==> config.mk <==
export PLATFORM = ihp-sg13g2
export DESIGN_NAME = seq_det_arb
export DESIGN_NICKNAME = d
export VERILOG_FILES = /design/src/rtl/seq_det_arb.sv
export SDC_FILE = /design/constraint.sdc
export NUM_CORES = 1
export LEC_CHECK = 0
export BUFFER_PORTS_ARGS = -buffer_cell sg13g2_buf_2
export CAP_MARGIN = 40
export CORE_MARGIN = 30
export CORE_UTILIZATION = 40
export DETAILED_ROUTE_END_ITERATION = 8
export GPL_TIMING_DRIVEN = 0
export PLACE_DENSITY = 0.7
export SYNTH_ARGS = -nofsm -noshare
export SYNTH_HDL_FRONTEND = slang
export SYNTH_SLANG_ARGS = --single-unit
==> constraint.sdc <==
create_clock -name clk -period 2.6 [get_ports clk]
set_input_delay 0.26 -clock clk [delete_from_list [all_inputs] [get_ports clk]]
set_output_delay 0.26 -clock clk [all_outputs]
set_load 0.03 [all_outputs]
==> src/rtl/seq_det_arb.sv <==
// seq_det_arb: four-requester round-robin arbiter that grants one requester a
// frame of FRAME_LEN serial bits and counts occurrences of PATTERN in it.
// The low PAT_LEN bits of PATTERN are matched; bit 0 is the most recent bit.
// Optional feature macro: SEQ_DET_OVERLAP_EN keeps the collected-bit count on
// a match so overlapping occurrences are also detected. The default build
// restarts collection after each match, so matches never overlap.
`default_nettype none

module seq_det_arb #(
  parameter logic [7:0] PATTERN   = 8'h07,
  parameter int         PAT_LEN   = 3,
  parameter int         FRAME_LEN = 8
) (
  input  logic       clk,
  input  logic       rst,
  input  logic [3:0] req,
  input  logic [3:0] din,
  output logic [3:0] gnt,
  output logic       busy,
  output logic       det,
  output logic       done,
  output logic [1:0] done_id,
  output logic       aborted,
  output logic [7:0] match_cnt
);

  typedef enum logic [1:0] {
    IDLE  = 2'd0,
    GRANT = 2'd1,
    RUN   = 2'd2,
    DONE  = 2'd3
  } state_e;

  // Pattern comparison only looks at the low PAT_LEN bits of the shift register.
  localparam logic [8:0] MASK_WIDE  = (9'd1 << PAT_LEN) - 9'd1;
  localparam logic [7:0] PAT_MASK   = MASK_WIDE[7:0];
  localparam logic [7:0] PAT_REF    = PATTERN & PAT_MASK;
  localparam logic [3:0] PAT_LEN_W  = 4'(PAT_LEN);
  localparam logic [8:0] FRAME_LAST = 9'(FRAME_LEN - 1);

  state_e     state_q;
  logic [1:0] rr_ptr_q;
  logic [1:0] winner_q;
  logic [7:0] shift_q;
  logic [3:0] bit_cnt_q;
  logic [8:0] frame_cnt_q;
  logic [7:0] cnt_q;
  logic [3:0] gnt_q;
  logic       busy_q;
  logic       det_q;
  logic       done_q;
  logic [1:0] done_id_q;
  logic       aborted_q;
  logic [7:0] match_out_q;

  logic [1:0] winner_d;
  logic [1:0] idx;
  logic [7:0] shift_d;
  logic [3:0] bit_cnt_inc;
  logic [3:0] bit_cnt_d;
  logic [7:0] cnt_d;
  logic       hit;

  // Round-robin pick: scan from the highest offset down so the requester
  // closest to rr_ptr_q (offset 0) is the last assignment and wins.
  always_comb begin
    winner_d = rr_ptr_q;
    idx      = '0;
    for (int i = 3; i >= 0; i--) begin
      idx = rr_ptr_q + 2'(i);
      if (req[idx]) begin
        winner_d = idx;
      end
    end
  end

  // Next values for one RUN sample: shift in the winner's bit, saturate the
  // collected-bit count at PAT_LEN, and decide whether this bit completes a match.
  always_comb begin
    shift_d     = (shift_q << 1) | {7'd0, din[winner_q]};
    bit_cnt_inc = (bit_cnt_q >= PAT_LEN_W) ? bit_cnt_q : bit_cnt_q + 4'd1;
    hit         = (bit_cnt_inc >= PAT_LEN_W) && ((shift_d & PAT_MASK) == PAT_REF);
`ifdef SEQ_DET_OVERLAP_EN
    bit_cnt_d   = bit_cnt_inc;
`else
    bit_cnt_d   = hit ? 4'd0 : bit_cnt_inc;
`endif
    cnt_d       = (hit && (cnt_q != 8'hFF)) ? cnt_q + 8'd1 : cnt_q;
  end

  // Arbiter/detector FSM with all outputs registered; reset clears everything at once.
  always_ff @(posedge clk or negedge rst) begin
    if (!rst) begin
      state_q     <= IDLE;
      rr_ptr_q    <= '0;
      winner_q    <= '0;
      shift_q     <= '0;
      bit_cnt_q   <= '0;
      frame_cnt_q <= '0;
      cnt_q       <= '0;
      gnt_q       <= '0;
      busy_q      <= 1'b0;
      det_q       <= 1'b0;
      done_q      <= 1'b0;
      done_id_q   <= '0;
      aborted_q   <= 1'b0;
      match_out_q <= '0;
    end else begin
      det_q <= 1'b0;
      case (state_q)
        IDLE: begin
          if (|req) begin
            winner_q <= winner_d;
            gnt_q    <= 4'b0001 << winner_d;
            busy_q   <= 1'b1;
            state_q  <= GRANT;
          end
        end
        GRANT: begin
          shift_q     <= '0;
          bit_cnt_q   <= '0;
          frame_cnt_q <= '0;
          cnt_q       <= '0;
          state_q     <= RUN;
        end
        RUN: begin
          if (!req[winner_q]) begin
            gnt_q       <= '0;
            done_q      <= 1'b1;
            done_id_q   <= winner_q;
            aborted_q   <= 1'b1;
            match_out_q <= cnt_q;
            state_q     <= DONE;
          end else begin
            shift_q     <= shift_d;
            bit_cnt_q   <= bit_cnt_d;
            cnt_q       <= cnt_d;
            det_q       <= hit;
            frame_cnt_q <= frame_cnt_q + 9'd1;
            if (frame_cnt_q == FRAME_LAST) begin
              gnt_q       <= '0;
              done_q      <= 1'b1;
              done_id_q   <= winner_q;
              match_out_q <= cnt_d;
              state_q     <= DONE;
            end
          end
        end
        DONE: begin
          done_q      <= 1'b0;
          done_id_q   <= '0;
          aborted_q   <= 1'b0;
          match_out_q <= '0;
          busy_q      <= 1'b0;
          rr_ptr_q    <= winner_q + 2'd1;
          state_q     <= IDLE;
        end
        default: begin
          state_q <= IDLE;
        end
      endcase
    end
  end

  assign gnt       = gnt_q;
  assign busy      = busy_q;
  assign det       = det_q;
  assign done      = done_q;
  assign done_id   = done_id_q;
  assign aborted   = aborted_q;
  assign match_cnt = match_out_q;

endmodule

`default_nettype wire

==> ihp-sg13g2_excerpts/config.mk <==
# Excerpt of ihp-sg13g2/config.mk
# The design's config.mk overrides what is set with ?=.
export DONT_USE_CELLS += \
sg13g2_lgcp_1 \
sg13g2_sighold \
sg13g2_slgcp_1 \
sg13g2_dfrbp_2
export MIN_ROUTING_LAYER    ?= Metal2
export MAX_ROUTING_LAYER    ?= Metal5
==> ihp-sg13g2_excerpts/tech.lef <==
# Excerpt of ihp-sg13g2/lef/sg13g2_tech.lef
LAYER Metal2
  TYPE ROUTING ;
  DIRECTION VERTICAL ;
  PITCH 0.48 ;
  WIDTH 0.20 ;
END Metal2
LAYER Metal3
  TYPE ROUTING ;
  DIRECTION HORIZONTAL ;
  PITCH 0.42 ;
  WIDTH 0.20 ;
END Metal3
LAYER Metal4
  TYPE ROUTING ;
  DIRECTION VERTICAL ;
  PITCH 0.48 ;
  WIDTH 0.20 ;
END Metal4
LAYER Metal5
  TYPE ROUTING ;
  DIRECTION HORIZONTAL ;
  PITCH 0.42 ;
  WIDTH 0.20 ;
END Metal5
# Excerpt of ihp-sg13g2/lef/sg13g2_stdcell.lef
SITE CoreSite
  CLASS CORE ;
  SIZE 0.48 BY 3.78 ;
END CoreSite
==> ihp-sg13g2_excerpts/setRC.tcl <==
# Excerpt of ihp-sg13g2/setRC.tcl
# Resistance in kohm and capacitance in pF, per um of wire. Final timing uses extracted values instead.
set_layer_rc -layer Metal2 -resistance 2.53519E-03 -capacitance 1.69121E-04
set_layer_rc -layer Metal3 -resistance 1.54329E-03 -capacitance 1.82832E-04
set_layer_rc -layer Metal4 -resistance 6.31424E-04 -capacitance 1.66454E-04
set_layer_rc -layer Metal5 -resistance 6.84051E-04 -capacitance 8.57431E-05
set_wire_rc -signal -resistance 2.07259E-03 -capacitance 1.73072E-04
set_wire_rc -clock -resistance 2.48603E-03 -capacitance 1.44812E-04
==> ihp-sg13g2_excerpts/cells.lib <==
/* Excerpt of the cell library that the flow read, with its values unchanged. It holds, for a
   selection of cell families, the type with the most total area after synthesis (run 1). It also
   covers part of the worst setup path after synthesis (run 1). Delay tables are given for some arcs
   of that path, cut to the rows and columns near its slews and loads. The other tables are samples,
   cut to their first index points. Other cells, attributes and tables are omitted. */
/* ihp-sg13g2/lib/sg13g2_stdcell_typ_1p20V_25C.lib */
library (sg13g2_stdcell_typ_1p20V_25C) {
  delay_model : table_lookup;
  capacitive_load_unit (1,pf);
  leakage_power_unit : "1pW";
  time_unit : "1ns";
  voltage_unit : "1V";
  input_threshold_pct_fall : 50;
  input_threshold_pct_rise : 50;
  nom_temperature : 25;
  nom_voltage : 1.2;
  output_threshold_pct_fall : 50;
  output_threshold_pct_rise : 50;
  slew_lower_threshold_pct_fall : 20;
  slew_lower_threshold_pct_rise : 20;
  slew_upper_threshold_pct_fall : 80;
  slew_upper_threshold_pct_rise : 80;
  operating_conditions (sg13g2_stdcell_typ_1p20V_25C) {
    process : 1;
    temperature : 25;
    voltage : 1.2;
  }
  lu_table_template (TIMING_DELAY_7x7ds1) {
    variable_1 : input_net_transition;
    variable_2 : total_output_net_capacitance;
  }
  power_lut_template (passive_POWER_7x1ds1) {
    variable_1 : input_transition_time;
  }
  cell (sg13g2_buf_8) {
    area : 23.5872;
    pin (X) {
      direction : "output";
      function : "A";
      timing () {
        related_pin : "A";
        timing_sense : positive_unate;
        timing_type : combinational;
        cell_fall (TIMING_DELAY_7x7ds1) {
          index_1 ("0.0186, 0.0966");
          index_2 ("0.001, 0.1872");
          values ( \
            "0.0630408, 0.128584", \
            "0.100198, 0.166951" \
          );
        }
      }
    }
    pin (A) {
      direction : "input";
      capacitance : 0.00856578;
    }
  }
  cell (sg13g2_dfrbpq_1) {
    area : 48.9888;
    cell_leakage_power : 510.516;
    pin (Q) {
      direction : "output";
      function : "IQ";
      timing () {
        related_pin : "CLK";
        timing_sense : non_unate;
        timing_type : rising_edge;
        cell_fall (TIMING_DELAY_7x7ds1) {
          index_1 ("0.0186, 0.0966");
          index_2 ("0.001, 0.0234");
          values ( \
            "0.154285, 0.209118", \
            "0.191894, 0.246853" \
          );
        }
      }
    }
    pin (CLK) {
      direction : "input";
      capacitance : 0.00276968;
      internal_power () {
        rise_power (passive_POWER_7x1ds1) {
          index_1 ("0.0186, 0.0966, 0.174");
          values ( \
            "0.0110468, 0.0106605, 0.0106869" \
          );
        }
      }
    }
    pin (D) {
      direction : "input";
      capacitance : 0.00141962;
    }
    pin (RESET_B) {
      direction : "input";
      capacitance : 0.00508666;
    }
    ff (IQ,IQN) {
      clear : "RESET_B'";
      clocked_on : "CLK";
      next_state : "D";
    }
  }
  cell (sg13g2_nand2_1) {
    area : 7.2576;
    cell_leakage_power : 81.2456;
    pin (Y) {
      direction : "output";
      function : "!(A*B)";
    }
    pin (A) {
      direction : "input";
      capacitance : 0.00288593;
    }
    pin (B) {
      direction : "input";
      capacitance : 0.00297812;
    }
  }
  cell (sg13g2_nand3b_1) {
    area : 12.7008;
    pin (Y) {
      direction : "output";
      function : "!(!A_N*B*C)";
      timing () {
        related_pin : "C";
        timing_sense : negative_unate;
        timing_type : combinational;
        cell_fall (TIMING_DELAY_7x7ds1) {
          index_1 ("0.0186, 0.0966");
          index_2 ("0.001, 0.0234");
          values ( \
            "0.0602347, 0.196311", \
            "0.0852217, 0.226951" \
          );
        }
      }
    }
    pin (A_N) {
      direction : "input";
      capacitance : 0.00222256;
    }
    pin (B) {
      direction : "input";
      capacitance : 0.00297309;
    }
    pin (C) {
      direction : "input";
      capacitance : 0.00298984;
    }
  }
  cell (sg13g2_nor3_1) {
    area : 9.072;
    pin (Y) {
      direction : "output";
      function : "!(A+B+C)";
      timing () {
        related_pin : "A";
        timing_sense : negative_unate;
        timing_type : combinational;
        cell_rise (TIMING_DELAY_7x7ds1) {
          index_1 ("0.0186, 0.0966, 0.174");
          index_2 ("0.001, 0.0234");
          values ( \
            "0.0767666, 0.275602", \
            "0.10234, 0.302984", \
            "0.117871, 0.324683" \
          );
        }
      }
    }
    pin (A) {
      direction : "input";
      capacitance : 0.00301098;
    }
    pin (B) {
      direction : "input";
      capacitance : 0.00302226;
    }
    pin (C) {
      direction : "input";
      capacitance : 0.00289876;
    }
  }
  cell (sg13g2_o21ai_1) {
    area : 9.072;
    cell_leakage_power : 126.64;
    pin (Y) {
      direction : "output";
      function : "!((A1+A2)*B1)";
      timing () {
        related_pin : "A2";
        timing_sense : negative_unate;
        timing_type : combinational;
        cell_fall (TIMING_DELAY_7x7ds1) {
          index_1 ("0.0186, 0.0966, 0.174");
          index_2 ("0.001, 0.0234");
          values ( \
            "0.0393224, 0.133673", \
            "0.0625656, 0.168741", \
            "0.0752713, 0.197652" \
          );
        }
      }
    }
    pin (A1) {
      direction : "input";
      capacitance : 0.00337155;
    }
    pin (A2) {
      direction : "input";
      capacitance : 0.0033406;
    }
    pin (B1) {
      direction : "input";
      capacitance : 0.00320963;
    }
  }
}
==> Yosys cells after proc, flatten, opt, wreduce, memory -nomap -nowiden <==
Index checks and enable logic that the tools add are counted.
{ "totals": {"register_bits": 47, "in_bits": 10, "output_inout_bits": 18, "word_cells": 105} }
{ "op_classes": {"addsub": 7, "n_lt_le_gt_ge": 7, "n_eq_ne": 10, "shift": 1, "mux": 50, "bitwise_logic": 1, "reduce_logical": 15} }
{ "op_table": {"columns": ["cell", "n"], "rows": [
  ["$mux W8", 4],
  ["$pmux W8 S2", 2],
  ["$mux W4", 6],
  ["$mux W2", 10],
  ["$pmux W9 S2", 1],
  ["$pmux W4 S2", 2],
  ["$lt A2 B3 Y1 const B", 5],
  ["$bmux W1 S2", 6],
  ["$mux W1", 12],
  ["$reduce_and A2 Y1", 6],
  ["$add A9 B1 Y9 const B", 1],
  ["$eq A9 B3 Y1 const B", 1],
  ["$mux W9", 1],
  ["$add A8 B1 Y8 const B", 1],
  ["$ge A4 B2 Y1 const B", 2],
  ["$ne A8 B8 Y1 const B", 1],
  ["$pmux W2 S2", 2],
  ["$pmux W2 S4", 1],
  ["$reduce_bool A2 Y1", 4],
  ["$ne A2 B2 Y1 const B", 3],
  ["$pmux W1 S2", 3],
  ["$add A2 B1 Y2 const B", 2],
  ["$add A2 B2 Y2 const B", 2],
  ["$add A4 B1 Y4 const B", 1],
  ["10 further kinds", 12]
]} }

==> Logic depth before layout (Yosys ltp) <==
Gate-level depths: netlist (run 1).
{ "depth": {"word_depth": 10, "ltp_mapped": 8, "mapped_depth_nobuf": 5} }

==> Worst setup path before layout (run 1) <==
Ideal clock, no wire load.
{ "synth_path": {"path_type": "register -> register", "start": "register winner_q[0]", "end": "register cnt_q[3]", "setup_time_ps": 119, "arrival_ps": 1047, "required_ps": 2481, "slack_ps": 1434, "stages_incl_launch_ff": 9, "n_path_buf": 3, "synth_period_minus_slack_ps": 1166, "cell_sequence": "dfrbpq_1 > buf_8 > mux4_1 > nand3b_1 > buf_4 > buf_8 > nor3_1 > o21ai_1 > a21o_1"} }
{ "synth_between": {"elab_chain_cells": 9, "word_cells_on_any_way": 13, "cone_classes": "2 x eq/ne; 7 x mux; 1 x bitwise; 3 x reduce/logical"} }
{ "synth_rtl": {"columns": ["element", "line", "text"], "rows": [
  ["start, declared", "43", "logic [1:0] winner_q;"],
  ["start signal, assigned", "113", "winner_q <= winner_d;"],
  ["$bmux W1 S2", "80", "shift_d = (shift_q << 1) | {7'd0, din[winner_q]};"],
  ["$mux W1 (not written as such)", "80", null],
  ["$or A3 B1 Y3", "80", null],
  ["$eq A3 B3 Y1", "82", "hit = (bit_cnt_inc >= PAT_LEN_W) && ((shift_d & PAT_MASK) == PAT_REF);"],
  ["$logic_and A1 B1 Y1", "82", null],
  ["$logic_and A1 B1 Y1", "88", "cnt_d = (hit && (cnt_q != 8'hFF)) ? cnt_q + 8'd1 : cnt_q;"],
  ["$mux W8", "88", null],
  ["$mux W8", "127", "if (!req[winner_q]) begin"],
  ["$pmux W8 S2", "110", "case (state_q)"],
  ["end signal, assigned", "137", "cnt_q <= cnt_d;"],
  ["end, declared", "47", "logic [7:0] cnt_q;"]
]} }
Parallel ways exist; a longest one is shown, timed or not. The select of a mux whose other input is x is not followed.
A chain may end at the register's enable or synchronous reset.

==> Worst setup path after layout (run 1) <==
{ "layout_path": {"start": "register state_q[1]", "end": "register cnt_q[5]"} }
{ "layout_between": {"elab_chain_cells": 3, "word_cells_on_any_way": 6, "cone_classes": "3 x eq/ne; 1 x mux; 2 x reduce/logical"} }
{ "layout_rtl": {"columns": ["element", "line", "text"], "rows": [
  ["start, declared", "41", "state_e state_q;"],
  ["start signal, assigned", "94", "state_q <= IDLE;"],
  ["start signal, assigned", "116", "state_q <= GRANT;"],
  ["start signal, assigned", "124", "state_q <= RUN;"],
  ["$eq A2 B2 Y1 / $eq A2 B1 Y1 (equally long branches)", "110", null],
  ["$ne A2 B2 Y1 (no source line) / $reduce_bool A2 Y1 (equally long branches)", null, null],
  ["$reduce_and A2 Y1 (no source line)", null, null]
]} }
Parallel ways exist; a longest one is shown, timed or not.

==> Cells and area after synthesis (run 1), for the excerpt's cell types <==
{ "synth_cells_by_type": {"columns": ["cell", "n", "area_um2"], "rows": [
  ["dfrbpq_1", 47, 2302.5],
  ["o21ai_1", 30, 272.2],
  ["nand2_1", 24, 174.2],
  ["nor3_1", 8, 72.6],
  ["buf_8", 3, 70.8],
  ["nand3b_1", 5, 63.5],
  ["types not in the excerpt (27)", 143, 1520.3],
  ["all cells", 260, 4476.0]
]} }

==> Worst setup path after synthesis (run 1), arc by arc <==
Ideal clock, no wire load.
{ "synth_launch": {"path_type": "register -> register", "launch_clock_arrival_ns": 0.0000} }
{ "synth_path_arcs": {"columns": ["cell", "arc", "edge_in_out", "input_slew_ns", "output_load_pF", "arc_delay_ns", "t_out_ns"], "rows": [
  ["dfrbpq_1", "CLK->Q", "rise->fall", 0.0000, 0.0084, 0.1635, 0.1635],
  ["buf_8", "A->X", "fall->fall", 0.0358, 0.0279, 0.0807, 0.2442],
  ["mux4_1", "S0->X", "fall->rise", 0.0265, 0.0174, 0.2386, 0.4828],
  ["nand3b_1", "C->Y", "rise->fall", 0.0900, 0.0036, 0.0992, 0.5820],
  ["buf_4", "A->X", "fall->fall", 0.0612, 0.0260, 0.1003, 0.6823],
  ["buf_8", "A->X", "fall->fall", 0.0358, 0.0329, 0.0825, 0.7648],
  ["nor3_1", "A->Y", "fall->rise", 0.0284, 0.0035, 0.1024, 0.8672],
  ["o21ai_1", "A2->Y", "rise->fall", 0.0916, 0.0028, 0.0694, 0.9366],
  ["a21o_1", "A2->X", "fall->fall", 0.0402, 0.0014, 0.1105, 1.0471]
]} }
{ "synth_path_end": {"arrival_ns": 1.0471, "required_ns": 2.4811, "slack_ns": 1.4340} }

==> flow_summary.json, run 1 <==
{
  "status": "completed",
  "ys_ff_latch": 47,
  "synth_compound_area_share_pct": 10.4,
  "hold_viol_final": 0,
  "syn_inst": 260,
  "ys_warn_count": 1,
  "ios": 28,
  "ys_seq_area_share_pct": 51.4,
  "hold_start": "match_cnt[0]",
  "peakVddDrop_v": 0.00477,
  "cts.repair.resized": 0,
  "drv_cap": 0,
  "yosys-top-cells-area": "dfrbpq_1, o21ai_1, nand2_1",
  "clockBufferDepth": 2,
  "clock_skew_ns": 0.00546,
  "power_frac_clock_pct": 12.9,
  "drv_fanout": 0,
  "drt-initial-drc-count": 78,
  "p_sw_share_pct": 27.8,
  "p_leak_nw": 381,
  "core_um2": 10700,
  "reg2reg_from": "state_q[1]",
  "intPower_mw": 1.58,
  "path_max_fanout": 8,
  "required_ns": 2.70,
  "dr.pass1.iters": 4,
  "comb_power_share_pct": 30.1,
  "n_antenna_cell": 0,
  "syn_avg_cell_area_um2": 17.2,
  "ys_types": 33,
  "rows": 27,
  "nets": 325,
  "drive_gt1_share_pct": 17.2,
  "hpwl_mm": 6.10,
  "grt_pass1_wl_mm": 12.6,
  "seqPwrFrac_pct": 57.0,
  "cts_made_buffers": 9,
  "viasPerCell": 6.28,
  "tap_cells": 0,
  "yosys.area.top_type": "dfrbpq_1",
  "clk_pin_slew_ns": 0.05,
  "grt_overflow": 0,
  "die_y_um": 166,
  "synth_comb_area_leader": "simple AND/OR/NAND/NOR gates",
  "fillers": 641,
  "start_util_pct": 41.7,
  "worst-setup-path-type": "flop to flop",
  "grtUsageTotal_pct": 3.98,
  "synth_xor_area_share_pct": 3.57,
  "gp_congestion": 0.482,
  "arrival_ns": 1.77,
  "timing_worst_slew_pin_value_ns": 0.364,
  "setup_viol": 0,
  "power_density_nw_per_um2": 439,
  "routed_wl_mm": 7.85,
  "finalSetupTns_ns": 0,
  "cts_root_buf": "buf_4",
  "postCtsSetupRepairBufs": 0,
  "io_buffers": 27,
  "wl_per_cell_um": 25.0,
  "seq_area_um2": 2300,
  "rsz0062_at_grt": "no",
  "slew_headroom_pct": 85.5,
  "slew_viol_final": 0,
  "vias": 1971,
  "die_width_um": 166,
  "drc": 0,
  "min_period_over_period_pct": 63.9,
  "holdWs_ns": 0.283,
  "cts_tree": "done",
  "hold_class": "flop to flop",
  "r2r_cells": 9,
  "reg2reg_to": "cnt_q[5]",
  "ant_nets": 0,
  "start_kind": "flop",
  "synth_top_area_share_pct": 51.4,
  "fp.dieArea_um2": 27500,
  "syn-cell-area_um2": 4480,
  "holdBufCountCts": 0,
  "clock-sinks": 47,
  "min_delay_path_depth": 2,
  "grt_max_degree": 9,
  "min_to": "match_cnt[0]",
  "grt_pass1_vias": 1968,
  "cts-htree-levels": 3,
  "grt_antenna_before_repair": 0,
  "multiInputGateArea_um2": 1950,
  "net-switching-power_uw": 609,
  "fmax_mhz": 602,
  "syn_to_final_growth_pct": 11.3,
  "endpoint_kind": "flop",
  "synth_fp_nets": 270,
  "min_period_ns": 1.66,
  "insertion_delay_ns": 0.23,
  "r2r_setup_slack_ns": 0.94,
  "synth_mux_area_share_pct": 2.96,
  "synthSimpleGateAreaFrac_pct": 26.6
}
[through the flow]
stage | power (mW) | std cells | worst slack, ns | cell area, um^2 | utilization [%]
final | 2.19 | 314 | 0.938 | 4980 | 46.4
after global routing | 2.30 | 314 | 0.808 | 4980 | 46.4
after CTS | 2.20 | 314 | 0.952 | 4980 | 46.4
after detailed placement | 1.92 | 304 | 0.914 | 4840 | 45.2
after global placement | 1.88 | 287 | 1.26 | 4720 | 44.0
after floorplan | 1.71 | 260 | 1.43 | 4480 | -
[cells in the mapped netlist]
library cell,count
or4_1,1
buf_1,2
and4_1,1
buf_4,4
mux4_1,2
nor3_1,8
nor2_2,1
nand3_1,14
or2_1,6
buf_8,3
nand4_1,6
o21ai_1,30
nor3_2,4
a22oi_1,4
a21oi_1,8
nor2b_1,3
inv_1,12
nor2_1,21
a21o_1,6
xnor2_1,7
mux2_2,1
xor2_1,4
nand2_1,24
dfrbpq_1,47
mux2_1,2
nand3b_1,5
nor4_1,9
nor4_2,2
nand2_2,1
and2_1,9
and3_1,4
nand2b_1,7
buf_2,2
[sequential cells by signal, summed over array words and instances (netlist names)]
| register | cells |
|---|---|
| done_id | 2 |
| aborted | 1 |
| bit_cnt_q | 4 |
| shift_q | 2 |
| state_q | 2 |
| det | 1 |
| frame_cnt_q | 9 |
| winner_q | 2 |
| busy | 1 |
| match_cnt | 8 |
| rr_ptr_q | 2 |
| cnt_q | 8 |
| gnt | 4 |
| done | 1 |
[kinds of logic (layout without fill, tap and decap cells)]
| family | after synthesis | in the layout |
|---|---|---|
| buffers and inverters | 23 | 77 |
| AO/OA/AOI/OAI | 48 | 48 |
| XOR/XNOR | 11 | 11 |
| flip-flops | 47 | 47 |
| AND/OR/NAND/NOR | 126 | 126 |
| multiplexers | 5 | 5 |
[metal layers]
layer | wire [um] | GRT usage (%)
Metal5 | 0 | 0
Metal3 | 3220 | 5.57
Metal4 | 179 | 0.0318
Metal2 | 4450 | 10.9
[cell usage in the layout (no fill, tap or decap), drive strengths merged]
| cell | synthesis | final |
|---|---|---|
| and4 | 1 | 1 |
| or2 | 6 | 6 |
| nand3 | 14 | 14 |
| buf | 11 | 64 |
| dfrbpq | 47 | 47 |
| xnor2 | 7 | 7 |
| xor2 | 4 | 4 |
| nand2b | 7 | 7 |
| a22oi | 4 | 4 |
| and2 | 9 | 9 |
| and3 | 4 | 4 |
| nand2 | 25 | 25 |
| mux2 | 3 | 3 |
| nand4 | 6 | 6 |
| nor4 | 11 | 11 |
| mux4 | 2 | 2 |
| nand3b | 5 | 5 |
| a21oi | 8 | 8 |
| o21ai | 30 | 30 |
| inv | 12 | 13 |
| nor3 | 12 | 12 |
| or4 | 1 | 1 |
| nor2b | 3 | 3 |
| nor2 | 22 | 22 |
| a21o | 6 | 6 |
[power groups by stage]
stage                     Clock [mW]  Sequential [mW]  Combinational [mW]
after floorplan                    0             1.30               0.414
after global placement             0             1.25               0.629
after detailed placement           0             1.26               0.663
after CTS                      0.289             1.25               0.666
after global routing           0.313             1.26               0.728
final                          0.282             1.25               0.658
[cell type report]
class	count	share of cell area [%]
multi-input combinational	190	39.1
buffer	11	3.24
sequential	47	46.2
clock buffer	9	2.62
inverter	12	1.31
timing repair buffer	44	7.40
clock inverter	1	0.109
[worst max-delay path by stage]
| stage | from | end | slack [ns] | cells after the start |
|---|---|---|---|---|
| finish | state_q[1] | cnt_q[5] | 0.94 | 9 |
| global route | state_q[1] | cnt_q[6] | 0.81 | 9 |
| CTS | state_q[1] | cnt_q[5] | 0.95 | 9 |
| detailed placement | req[3] | done_id[0] | 0.91 | 10 |
| global placement | state_q[1] | frame_cnt_q[6] | 1.26 | 6 |
| floorplan | winner_q[0] | cnt_q[3] | 1.43 | 8 |
[critical path, cell delays in order (launching register included)]
cell      delay [ns]
dfrbpq_1        0.18
buf_4           0.08
buf_1           0.15
nor2b_1         0.36
and2_1          0.17
buf_2           0.09
buf_1           0.17
and3_1          0.19
or2_1           0.10
a21oi_1         0.06
Power figures use the tool's default switching activity.
==> run 2, diff against run 1 <==
==> constraint.sdc (replaced) <==
create_clock -name clk -period 1.58 [get_ports clk]
set_input_delay 0.158 -clock clk [delete_from_list [all_inputs] [get_ports clk]]
set_output_delay 0.158 -clock clk [all_outputs]
set_load 0.03 [all_outputs]
==> run 2 against run 1 <==
Net effect:
- largest cell class unchanged
- routed wire length hardly changed
- global-route usage hardly changed
- power is 65% higher
- largest power group unchanged
- non-clock buffer count stayed put
- critical path depth stayed put
- critical endpoint is now cnt_q[3]
==> flow_summary.json, run 2 (same netlist as run 1, synthesis figures left out) <==
{
  "r2r_setup_slack_ns": 0.11,
  "clock_skew_ns": 0.00498,
  "hpwl_mm": 6.10,
  "routed_wl_mm": 7.85,
  "grt_pass1_wl_mm": 12.6,
  "grt_overflow": 0,
  "ant_nets": 0,
  "largest_reg_flops": 9,
  "vias": 1960,
  "largest_register": "frame_cnt_q",
  "min_period_ns": 1.47,
  "drv_cap": 0,
  "dr.pass1.iters": 4,
  "grt_pass1_vias": 1968,
  "clockBufferDepth": 2,
  "seqPwrFrac_pct": 56.7,
  "power_frac_clock_pct": 12.8,
  "die_y_um": 166,
  "required_ns": 1.70,
  "crit_chain": "buf_8 > mux4_1 > nand3b_1 > buf_4 > buf_8 > buf_1 > nor3_1 > o21ai_1 > a21o_1",
  "p_leak_nw": 380,
  "cts_tree": "done",
  "min_period_over_period_pct": 92.8,
  "viasPerCell": 6.24,
  "nets": 325,
  "crit_path_frequent_cell": "buf_8",
  "critPathTopFamily": "buffers and inverters",
  "slew_headroom_pct": 87.0,
  "clock-sinks": 47,
  "start_util_pct": 41.7,
  "endpoint_kind": "flop",
  "cts_made_buffers": 9,
  "ios": 28,
  "p_sw_share_pct": 27.8,
  "setup_viol": 0,
  "rsz0062_at_grt": "no",
  "syn_to_final_growth_pct": 11.6,
  "holdBufCountCts": 0,
  "net-switching-power_mw": 1.00,
  "postCtsSetupRepairBufs": 0,
  "setup_ws_ns": 0.114,
  "post-route-util_pct": 46.6,
  "clk_pin_slew_ns": 0.05,
  "n_antenna_cell": 0,
  "cts-htree-levels": 3,
  "cts_root_buf": "buf_4",
  "wl_per_cell_um": 25.0,
  "place_ws_ns": -0.0532,
  "drt-initial-drc-count": 86,
  "intPower_mw": 2.61,
  "hold_viol_final": 0,
  "layout_common_cells": "dfrbpq_1, buf_2, o21ai_1",
  "cp_num_buf_inv": 4,
  "arrival_ns": 1.58,
  "dp.cells": 304,
  "slew_viol_final": 0,
  "core_um2": 10700,
  "timing_worst_slew_pin_value_ns": 0.325,
  "drv_fanout": 0,
  "drc": 0,
  "die_width_um": 166,
  "grtUsageTotal_pct": 3.97,
  "comb_power_share_pct": 30.5,
  "tap_cells": 0,
  "grt_antenna_before_repair": 0,
  "rows": 27,
  "peakVddDrop_v": 0.00781,
  "grt_max_degree": 9,
  "crit_slowest_cell": "mux4_1",
  "drive_gt1_share_pct": 18.8,
  "power_density_nw_per_um2": 723,
  "reg2reg_from": "winner_q[0]",
  "hold_class": "input port to async pin",
  "fp.dieArea_um2": 27500,
  "reg2reg_to": "cnt_q[3]",
  "worst-setup-path-type": "flop to flop",
  "gp_congestion": 0.482,
  "fmax_mhz": 682,
  "start_kind": "flop",
  "final_cells": 314,
  "path_max_fanout": 8,
  "insertion_delay_ns": 0.23,
  "r2r_cells": 9,
  "layout_commonest_cell": "dfrbpq_1",
  "status": "completed",
  "io_buffers": 27,
  "critPathMaxStageDelay_ns": 0.29
}
-- run 2: cell types whose count changed in the layout (fill, tap and decap cells not counted) --
cell	delta
buf_1	-3
nor2b_1	-1
nor3_2	+1
nor2b_2	+1
buf_2	+3
nor3_1	-1
-- run 2: per-stage QoR --
| step | setup TNS, ns | total power [mW] | hold WS, ns | instance area (um^2) |
|---|---|---|---|---|
| finish | 0 | 3.61 | 0.229 | 5000 |
| global route | 0 | 3.80 | 0.226 | 5000 |
| CTS | 0 | 3.63 | 0.231 | 4990 |
| detailed placement | -0.391 | 3.16 | 0.275 | 4840 |
| global placement | 0 | 3.10 | 0.270 | 4720 |
| floorplan | 0 | 2.82 | 0.255 | 4480 |
-- run 2: cell type report --
cell class	instances	area [um^2]
clock buffer	9	131
multi-input combinational	190	1960
timing repair buffer	44	374
inverter	12	65.3
buffer	11	161
sequential	47	2300
clock inverter	1	5.44
fill	640	5730
-- run 2: power by group through the flow --
stage	Combinational [mW]	Sequential, mW	Clock, mW
after floorplan	0.681	2.13	0
after global placement	1.03	2.06	0
after detailed placement	1.09	2.07	0
after CTS	1.10	2.05	0.475
after global routing	1.22	2.07	0.514
final	1.10	2.05	0.463
-- run 2: worst max path at each step --
stage,slack (ns),depth (start not counted),start,end
floorplan,0.41,8,winner_q[0],cnt_q[3]
global placement,0.24,6,state_q[1],frame_cnt_q[6]
detailed placement,-0.05,9,state_q[1],cnt_q[5]
CTS,0.02,10,winner_q[0],done_id[0]
global route,0.002,7,state_q[1],gnt[0]
finish,0.11,9,winner_q[0],cnt_q[3]
-- run 2: timing repair --
item	in CTS	in global routing
setup endpoints to repair	13	11
pin swaps	0	0
resized for setup	2	3
-- run 2: layer usage --
layer / share of wire, % / vias to the layer above / track usage [%] / wire length (um)
Metal5: 0.59 / - / 0 / 46
Metal2: 56 / 870 / 10.9 / 4420
Metal4: 1.9 / 3 / 0.0318 / 152
Metal3: 41 / 34 / 5.57 / 3230
Metal1: - / 1053 / - / -
==> run 3, diff against run 2 <==
--- a/config.mk
+++ b/config.mk
@@ -7,11 +7,13 @@
 export LEC_CHECK = 0
 export BUFFER_PORTS_ARGS = -buffer_cell sg13g2_buf_2
 export CAP_MARGIN = 40
+export CELL_PAD_IN_SITES_DETAIL_PLACEMENT = 1
+export CELL_PAD_IN_SITES_GLOBAL_PLACEMENT = 1
 export CORE_MARGIN = 30
 export CORE_UTILIZATION = 40
 export DETAILED_ROUTE_END_ITERATION = 8
 export GPL_TIMING_DRIVEN = 0
-export PLACE_DENSITY = 0.7
+export PLACE_DENSITY = 0.81
 export SYNTH_ARGS = -nofsm -noshare
 export SYNTH_HDL_FRONTEND = slang
 export SYNTH_SLANG_ARGS = --single-unit
==> run 3 against run 2 <==
Net effect:
- largest cell class unchanged
- clock skew grew 0.00092 ns
- hold slack gained 0.057 ns
- core utilization grew 0.66 points
- power grew 1.7%
- count of clock-buffer cells in the layout is the same
- largest power group unchanged
- first-iteration DRC count grew 7.0%
- setup slack lost 0.051 ns
- critical endpoint unchanged
- non-clock buffer count grew 8
- sequential power is essentially flat
==> flow_summary.json, run 3 (same netlist as run 1, synthesis figures left out) <==
{
  "status": "completed",
  "drive_gt1_share_pct": 18.9,
  "clockBufferDepth": 2,
  "power_density_nw_per_um2": 726,
  "start_kind": "flop",
  "dr_wl_metal3_mm": 3.55,
  "core_um2": 10700,
  "slew_headroom_pct": 87.3,
  "grt_pass1_wl_mm": 14.2,
  "vias": 2020,
  "required_ns": 1.70,
  "fp.dieArea_um2": 27500,
  "cp_num_buf_inv": 4,
  "drv_cap": 0,
  "grt_pass1_vias": 2162,
  "cts_made_buffers": 9,
  "clock_skew_ns": 0.00591,
  "cts_root_buf": "buf_4",
  "endpoint_kind": "flop",
  "crit_path_frequent_cell": "buf_8",
  "timing_worst_slew_pin_value_ns": 0.319,
  "grt_antenna_before_repair": 0,
  "arrival_ns": 1.63,
  "hold_class": "flop to flop",
  "setup_viol": 0,
  "dp.cells": 304,
  "largest_reg_flops": 9,
  "fmax_mhz": 659,
  "grt_overflow": 0,
  "wl_per_cell_um": 28.1,
  "grt_max_degree": 9,
  "critPathTopFamily": "buffers and inverters",
  "drv_fanout": 0,
  "clk_pin_slew_ns": 0.04,
  "layout_common_cells": "dfrbpq_1, buf_2, o21ai_1",
  "ant_nets": 0,
  "dr_wl_metal4_um": 105,
  "syn_to_final_growth_pct": 13.2,
  "nets": 333,
  "start_util_pct": 41.7,
  "rows": 27,
  "placed_area_um2": 4840,
  "post-route-util_pct": 47.2,
  "viasPerCell": 6.27,
  "min_period_over_period_pct": 96.0,
  "gp_congestion": 0.475,
  "ios": 28,
  "hpwl_mm": 7.04,
  "n_antenna_cell": 0,
  "final_cells": 322,
  "setup_ws_ns": 0.0633,
  "slew_viol_final": 0,
  "place_ws_ns": -0.137,
  "p_leak_nw": 345,
  "tap_cells": 0,
  "dr.pass1.iters": 4,
  "holdWs_ns": 0.287,
  "peakVddDrop_v": 0.00546,
  "die_y_um": 166,
  "crit_slowest_cell": "mux4_1",
  "stdcell_area_um2": 5070,
  "min_period_ns": 1.52,
  "holdBufCountCts": 0,
  "hold_viol_final": 0,
  "routed_wl_mm": 9.04,
  "clock-sinks": 47,
  "wl_metal2_mm": 5.38,
  "grtUsageTotal_pct": 4.42,
  "largest_register": "frame_cnt_q",
  "critPathMaxStageDelay_ns": 0.27,
  "insertion_delay_ns": 0.23,
  "drc": 0,
  "cts-htree-levels": 3,
  "cts_tree": "done",
  "worst-setup-path-type": "flop to flop",
  "die_width_um": 166,
  "drt-initial-drc-count": 92,
  "crit_chain": "buf_8 > mux4_1 > nand3b_1 > buf_4 > buf_8 > buf_1 > nor3_1 > o21ai_1 > a21o_1",
  "path_max_fanout": 8,
  "layout_commonest_cell": "dfrbpq_1",
  "io_buffers": 27
}
==> run 3: area by class of cell <==
type | instances | area (um^2)
multi-input cells | 190 | 1960
flip-flops and latches | 47 | 2300
clock inverters | 1 | 5.44
plain buffers | 11 | 161
clock buffers | 9 | 131
inverters | 12 | 65.3
repair buffers | 52 | 445
fillers | 754 | 5660
==> run 3: report_power, final <==
part | switching, mW | internal, mW
registers | 0.105 | 1.95
logic | 0.684 | 0.480
clock network | 0.251 | 0.211
==> run 3: timing repair <==
action                     4_1_cts  5_1_grt
pin swaps                        0        1
gates resized for setup          4        4
setup buffers                    0        8
setup endpoints to repair       15       13
==> run 3: stage by stage <==
step                      TNS [ns]  total power, mW
final                            0             3.68
after global routing       -0.0232             3.86
after CTS                        0             3.66
after detailed placement    -0.863             3.19
after global placement           0             3.11
after floorplan                  0             2.82
==> run 3: worst paths after layout <==
| check | startpoint | end | slack, ns | depth (start not counted) |
|---|---|---|---|---|
| hold reg to reg | match_cnt[6] | match_cnt[6] | 0.29 | 2 |
| min in group asynchronous | rst | winner_q[1] | 0.34 | 2 |
| max in group asynchronous | rst | gnt[2] | 0.93 | 3 |
| setup reg to reg | winner_q[0] | cnt_q[3] | 0.06 | 9 |
| setup / recovery | winner_q[0] | cnt_q[3] | 0.06 | 9 |
| hold / removal | match_cnt[6] | match_cnt[6] | 0.29 | 2 |
==> run 3: tightest hold or removal path: stages, from the launching register on <==
cell and delay [ns]:
dfrbpq_1 0.18, nand2_1 0.04, o21ai_1 0.04
==> run 3: metal layers <==
layer   GRT usage, %  share of wire, %  up-vias
Metal1             -                 -     1069
Metal2          12.1                59      929
Metal3          6.26                39       20
Metal4             0               1.2        2
Metal5             0             0.088        -
